### config.mk
export PLATFORM = ihp-sg13g2
export DESIGN_NAME = pseudo_random_generator
export DESIGN_NICKNAME = d
export VERILOG_FILES = /design/src/rtl/prng_pkg.sv /design/src/rtl/prng_lfsr_step.sv /design/src/rtl/pseudo_random_generator.sv
export SDC_FILE = /design/constraint.sdc
export NUM_CORES = 1
export LEC_CHECK = 0
export BUFFER_PORTS_ARGS = -buffer_cell sg13g2_buf_2
export CAP_MARGIN = 30
export CORE_AREA = 20 20 83 86
export DETAILED_ROUTE_END_ITERATION = 8
export DIE_AREA = 0 0 103 106
export PLACE_DENSITY = 0.53
export SKIP_CTS_REPAIR_TIMING = 1
export SKIP_LAST_GASP = 1
export SLEW_MARGIN = 10
export SYNTH_ARGS = -nofsm -noshare
export SYNTH_HDL_FRONTEND = slang
export SYNTH_SLANG_ARGS = --single-unit
### constraint.sdc
create_clock -name clk -period 0.8 [get_ports clk]
set_input_delay 0.04 -clock clk [delete_from_list [all_inputs] [get_ports clk]]
set_output_delay 0.04 -clock clk [all_outputs]
set_load 0.05 [all_outputs]
### src/rtl/prng_pkg.sv
// Shared constants for the pseudo-random generator: supported LFSR widths,
// default seed and the maximal-length Galois tap mask for each width.
package prng_pkg;

   localparam int WIDTH_8  = 8;
   localparam int WIDTH_16 = 16;
   localparam int WIDTH_24 = 24;
   localparam int WIDTH_32 = 32;

   localparam int MIN_STEPS = 1;
   localparam int MAX_STEPS = 8;

   localparam logic [31:0] DEFAULT_SEED = 32'h0000_ACE1;

   function automatic bit is_legal_width(input int width);
      return (width == WIDTH_8) || (width == WIDTH_16) ||
             (width == WIDTH_24) || (width == WIDTH_32);
   endfunction

   // Right-shifting Galois masks; each gives a period of 2^width-1.
   function automatic logic [31:0] tap_mask(input int width);
      logic [31:0] mask;
      mask = 32'h0;
      case (width)
         WIDTH_8:  mask = 32'h0000_00B8;
         WIDTH_16: mask = 32'h0000_B400;
         WIDTH_24: mask = 32'h00E1_0000;
         WIDTH_32: mask = 32'h8020_0003;
         default:  mask = 32'h0;
      endcase
      return mask;
   endfunction

endpackage

### src/rtl/prng_lfsr_step.sv
// One combinational step of a right-shifting Galois LFSR.
module prng_lfsr_step #(
   parameter int               WIDTH    = 16,
   parameter logic [WIDTH-1:0] TAP_MASK = 16'hB400
) (
   input  logic [WIDTH-1:0] cur_state,
   output logic [WIDTH-1:0] next_state
);

   assign next_state = (cur_state >> 1) ^ (cur_state[0] ? TAP_MASK : '0);

endmodule

### src/rtl/pseudo_random_generator.sv
// Free-running Galois LFSR generator advancing STEPS steps per clock.
// Optional macro PRNG_LOCKUP_GUARD_EN reloads SEED if the state reaches zero.
module pseudo_random_generator
   import prng_pkg::*;
#(
   parameter int               WIDTH = 16,
   parameter int               OUT_W = 8,
   parameter logic [WIDTH-1:0] SEED  = DEFAULT_SEED[WIDTH-1:0],
   parameter int               STEPS = 1
) (
   input  logic             clk,
   input  logic             arst_n,
   output logic [OUT_W-1:0] o_prng
);

   localparam logic [31:0]      TAP_FULL = tap_mask(WIDTH);
   localparam logic [WIDTH-1:0] TAP      = TAP_FULL[WIDTH-1:0];

   if (!is_legal_width(WIDTH)) begin : g_bad_width
      $error("pseudo_random_generator: WIDTH must be 8, 16, 24 or 32");
   end
   if (OUT_W < 1 || OUT_W > WIDTH) begin : g_bad_out_w
      $error("pseudo_random_generator: OUT_W must be in 1..WIDTH");
   end
   if (SEED == '0) begin : g_bad_seed
      $error("pseudo_random_generator: SEED must be nonzero");
   end
   if (STEPS < MIN_STEPS || STEPS > MAX_STEPS) begin : g_bad_steps
      $error("pseudo_random_generator: STEPS must be in 1..8");
   end

   logic [WIDTH-1:0]            state;
   logic [WIDTH-1:0]            state_next;
   logic [STEPS:0][WIDTH-1:0]   chain;

   assign chain[0] = state;

   for (genvar i = 0; i < STEPS; i++) begin : g_step
      prng_lfsr_step #(
         .WIDTH    (WIDTH),
         .TAP_MASK (TAP)
      ) u_step (
         .cur_state  (chain[i]),
         .next_state (chain[i+1])
      );
   end

`ifdef PRNG_LOCKUP_GUARD_EN
   // Zero is a fixed point of the LFSR, so recover by reloading the seed.
   always_comb begin
      state_next = chain[STEPS];
      if (state == '0) begin
         state_next = SEED;
      end
   end
`else
   always_comb begin
      state_next = chain[STEPS];
   end
`endif

   always_ff @(posedge clk or negedge arst_n) begin
      if (!arst_n) begin
         state <= SEED;
      end else begin
         state <= state_next;
      end
   end

   assign o_prng = state[OUT_W-1:0];

endmodule

==> results.txt, run 1 <==
DR vias/cell: 5.023
H-tree depth: 2
LEAKAGE: 176.6 nW
CP required: 760 ps
Register clock-pin slew on the reported worst setup and hold paths: 50 ps
CP Max Fanout: 5
Stages on worst setup path: 2
Post-synth top area share: 83.88%
Cell taking the most area after synthesis: dfrbpq_1
Mapped Cells: 36
Clk sinks: 16
Final instance area: 0.001020 mm²
Setup TNS Final: 0 ps
Worst reg-to-reg setup slack: 320 ps
Largest regs: state (16)
Delay-heaviest family, CP: flip-flops
Critical path's slowest cell: dfrbpq_1
Multi-input combinational cell area: 43.55 µm²
Tapcells: 0
Starting Density: 24.76%
Status: finished clean
Metal4 wire len: 0 µm
Arrival time worst endpoint: 610 ps
Least-Margin Pin Slew: 131.4 ps
MaxCap Viol Count: 0
DRC violations left: 0
Reg area: 783.8 µm²
Nets: 48
Total Die Area: 0.01092 mm²
CTS tree: done
PortBufs: 9
Core region area: 0.003774 mm²
Area Growth Syn to Fin: 9.126%
Filler cells: 254
Pin count of the biggest net entering global routing: 9
Period utilization: 81.14%
Post-DP HPWL: 774.4 µm
Hold crit path type: primary input to asynchronous set/reset pin
Buf+Inv Stages, Crit Path: 2
Highest Signal Layer: Metal3
DR iter-0 viols: 3
Max Freq: 1540 MHz
Slowest stage delay, CP: 240 ps
Slew Viols, Final: 0
Root buf cell: buf_2
Maximum VDD drop: 2.692 mV
Synth area leaders: dfrbpq_1, buf_1, inv_1
Biggest register: state
FP Rows: 16
Total Routed Length: 1.087 mm
Final hold violations: 0
Tmin final: 649.1 ps
Register-to-Register Path Depth: 1
Skew-Pair Late Insertion Delay: 180 ps
# setup viols final: 0
Die Wd: 103 µm
Placer Congestion: 0.4789
Wire per inst: 24.70 µm
Initial antenna violation count: 0
Endpoint class of the critical path: primary output
Critical path class: flop to primary output
Yosys cell types: 5
Die H: 106 µm
Ratio of cells with drive above 1 in the final layout: 34.09%
First-pass GRT wire length: 1.670 mm
DR vias: 221
# IOs: 10
Commonest non-fill, non-tap cell in the layout: dfrbpq_1
Vias in the first global route: 261
Synthesized Nets: 38
# diodes: 0
Pwr per Cell Area: 1295 mW/mm²
WL Metal2: 451 µm
Metal3 wire length: 635 µm
Synthesized area per cell: 25.96 µm²
Dpl cell area: 974.3 µm²
Warnings, synthesis: 1
First-pass DRT Iterations: 2
Max Clock Skew: 4.224 ps
Pins over their fanout limit: 0
Critical path launch point type: flop
Yosys reg bits: 16
Slew HR: 94.76%
Post-DRT Antenna Nets: 0
Sequential area share after synthesis: 83.88%
Largest buffer count on any clock path: 2
CTS Buf Count: 5
Max reg flops: 16
Mapped Area: 934.4 µm²
GRT Util Overall: 1.647%
Most frequent cells in the layout: dfrbpq_1, buf_2, inv_1, xor2_1
Overflow after GRT: 0
RSZ-0062 raised after global routing: false
Worst path cell trace: inv_1 -> buf_2
worst paths after layout:
path / endpoint / from
hold / removal: state[6] / arst_n
setup reg to reg: state[12] / state[0]
setup / recovery: o_prng[0] / state[0]
max in group asynchronous: state[3] / arst_n
hold reg to reg: state[8] / state[9]
min in group clk: state[8] / state[9]
per-stage QoR:
stage                     std cells  hold slack, ps  utilization, %  setup WS, ps  total power [mW]
after floorplan                  36           137.0               -         336.7             1.036
after global placement           39           187.0           25.82         340.5             1.048
after detailed placement         39           191.2           25.82         307.8             1.049
after CTS                        44           56.97           27.02         138.8             1.330
after global routing             44           48.70           27.02         94.12             1.352
final                            44           56.51           27.02         150.9             1.321
synth_stat cells:
cell type,instances
inv_1,9
dfrbpq_1,16
xnor2_1,1
buf_1,8
xor2_1,2
logic make-up after synthesis:
kind of cell / share of synthesized area [%]
XOR/XNOR: 4.660
buffers and inverters: 11.46
flip-flops: 83.88
area by class of cell:
cell class                 instances  share of cell area, %
timing repair buffer              11                  9.609
inverter                           9                  4.804
multi-input combinational          3                  4.270
sequential                        16                  76.87
clock buffer                       5                  4.448
where the power goes:
part           switching, mW  internal (mW)
sequential                 0           1.02
combinational        0.00981        0.00332
clock                  0.161          0.123
total                  0.171           1.15
layer usage:
| metal | vias to the layer above | global-route usage (%) |
|---|---|---|
| Metal1 | 123 | - |
| Metal2 | 98 | 3.080 |
| Metal3 | 0 | 3.423 |
| Metal4 | 0 | 0 |
| Metal5 | - | 0 |
No activity file was read; power rests on OpenSTA's default activity.
==> run 2: changes to the inputs <==
--- a/config.mk
+++ b/config.mk
@@ -10,7 +10,7 @@
 export CORE_AREA = 20 20 83 86
 export DETAILED_ROUTE_END_ITERATION = 8
 export DIE_AREA = 0 0 103 106
-export PLACE_DENSITY = 0.53
+export PLACE_DENSITY = 0.52
 export SKIP_CTS_REPAIR_TIMING = 1
 export SKIP_LAST_GASP = 1
 export SLEW_MARGIN = 10
==> results.txt, run 2 (synthesis gave the netlist of run 1 again) <==
Status: finished clean
Arrival time worst endpoint: 600 ps
CP required: 760 ps
Critical path launch point type: flop
# IOs: 10
Hold crit path type: primary input to asynchronous set/reset pin
Skew-Pair Late Insertion Delay: 170 ps
Root buf cell: buf_2
Final instance area: 0.001018 mm²
Wire per inst: 22.93 µm
Period utilization: 80.07%
Slew Viols, Final: 0
Commonest non-fill, non-tap cell in the layout: dfrbpq_1
# diodes: 0
Most frequent cells in the layout: dfrbpq_1, buf_2, inv_1, xor2_1, buf_1
Post-DRT Antenna Nets: 0
Biggest register: state
Post-DP HPWL: 707.3 µm
Slew HR: 91.53%
Core region area: 0.003774 mm²
Setup TNS Final: 0 ps
Worst reg-to-reg setup slack: 320 ps
Final hold slack: 35.36 ps
Pwr per Cell Area: 1289 mW/mm²
Routing usage on Metal4: 0%
Final hold violations: 0
Pin count of the biggest net entering global routing: 9
Least-Margin Pin Slew: 212.4 ps
Tmin final: 640.6 ps
PortBufs: 9
CTS Buf Count: 5
DR vias/cell: 5.227
Critical path's slowest cell: dfrbpq_1
Starting Density: 24.76%
Total Die Area: 0.01092 mm²
Busiest grt layer: Metal3
# setup viols final: 0
DR iter-0 viols: 6
Overflow after GRT: 0
Metal3 Use GR: 3.226%
Placer Congestion: 0.4849
Ratio of cells with drive above 1 in the final layout: 31.82%
Register-to-Register Path Depth: 1
Initial antenna violation count: 0
DR vias: 230
LEAKAGE: 176.6 nW
Worst path cell trace: inv_1 -> buf_2
Die H: 106 µm
Critical path class: flop to primary output
Area Growth Syn to Fin: 8.932%
Maximum VDD drop: 2.519 mV
FP Rows: 16
First-pass DRT Iterations: 2
Total Routed Length: 1.009 mm
Vias in the first global route: 296
Tapcells: 0
Max Clock Skew: 1.518 ps
CTS tree: done
Max Freq: 1561 MHz
Metal2 usage: 2.897%
H-tree depth: 2
Largest regs: state (16)
RSZ-0062 raised after global routing: false
First-pass GRT wire length: 1.612 mm
Nets: 48
Endpoint class of the critical path: primary output
MaxCap Viol Count: 0
Register clock-pin slew on the reported worst setup and hold paths: 40 ps
Pins over their fanout limit: 0
RR Startpoint: state[0]
Clk sinks: 16
Max reg flops: 16
CP Max Fanout: 5
GRT Util Overall: 1.551%
Worst r2r dst: state[12]
DRC violations left: 0
Dpl cell area: 972.5 µm²
Slowest stage delay, CP: 240 ps
Largest buffer count on any clock path: 2
Die Wd: 103 µm
[run 2: cell types whose count changed in the layout (fill, tap and decap cells not counted)]
cell | before | now
buf_2 | 15 | 14
buf_1 | 1 | 2
[run 2: worst max-delay path by stage]
stage,startpoint,endpoint,slack [ps],cells after the start
after CTS,state[0],o_prng[0],150,2
after floorplan,state[0],o_prng[0],340,2
after global routing,state[0],o_prng[0],120,2
after detailed placement,arst_n,state[1],300,2
after global placement,arst_n,state[1],310,2
final,state[0],o_prng[0],160,2
[run 2: worst max-delay path: cells and delay by family (launching register included)]
kind,cells,cell delay [ps]
flip-flops,1,240
buffers and inverters,2,190
[run 2: per-layer routing]
layer   part of all wire, %  routed length (µm)
Metal5                    0                   0
Metal4                    0                   0
Metal2                   40                 407
Metal3                   60                 601
[run 2: report_power, final]
part           internal [mW]  switching, mW  total (mW)
sequential              1.02              0        1.02
combinational        0.00274        0.00955      0.0123
clock                  0.123          0.152       0.276
[run 2: stage by stage]
stage / cells / power [mW] / util, % / setup WS, ps
finish: 44 / 1.312 / 26.97 / 159.4
floorplan: 36 / 1.036 / - / 336.7
detailed placement: 39 / 1.048 / 25.77 / 300.6
global placement: 39 / 1.047 / 25.77 / 307.6
CTS: 44 / 1.321 / 26.97 / 147.3
global route: 44 / 1.348 / 26.97 / 116.4
[run 2: final cells by class]
class	count	area (µm²)
fillers	254	2756
inverters	9	48.99
repair buffers	11	96.16
flip-flops and latches	16	783.8
clock buffers	5	45.36
multi-input cells	3	43.55
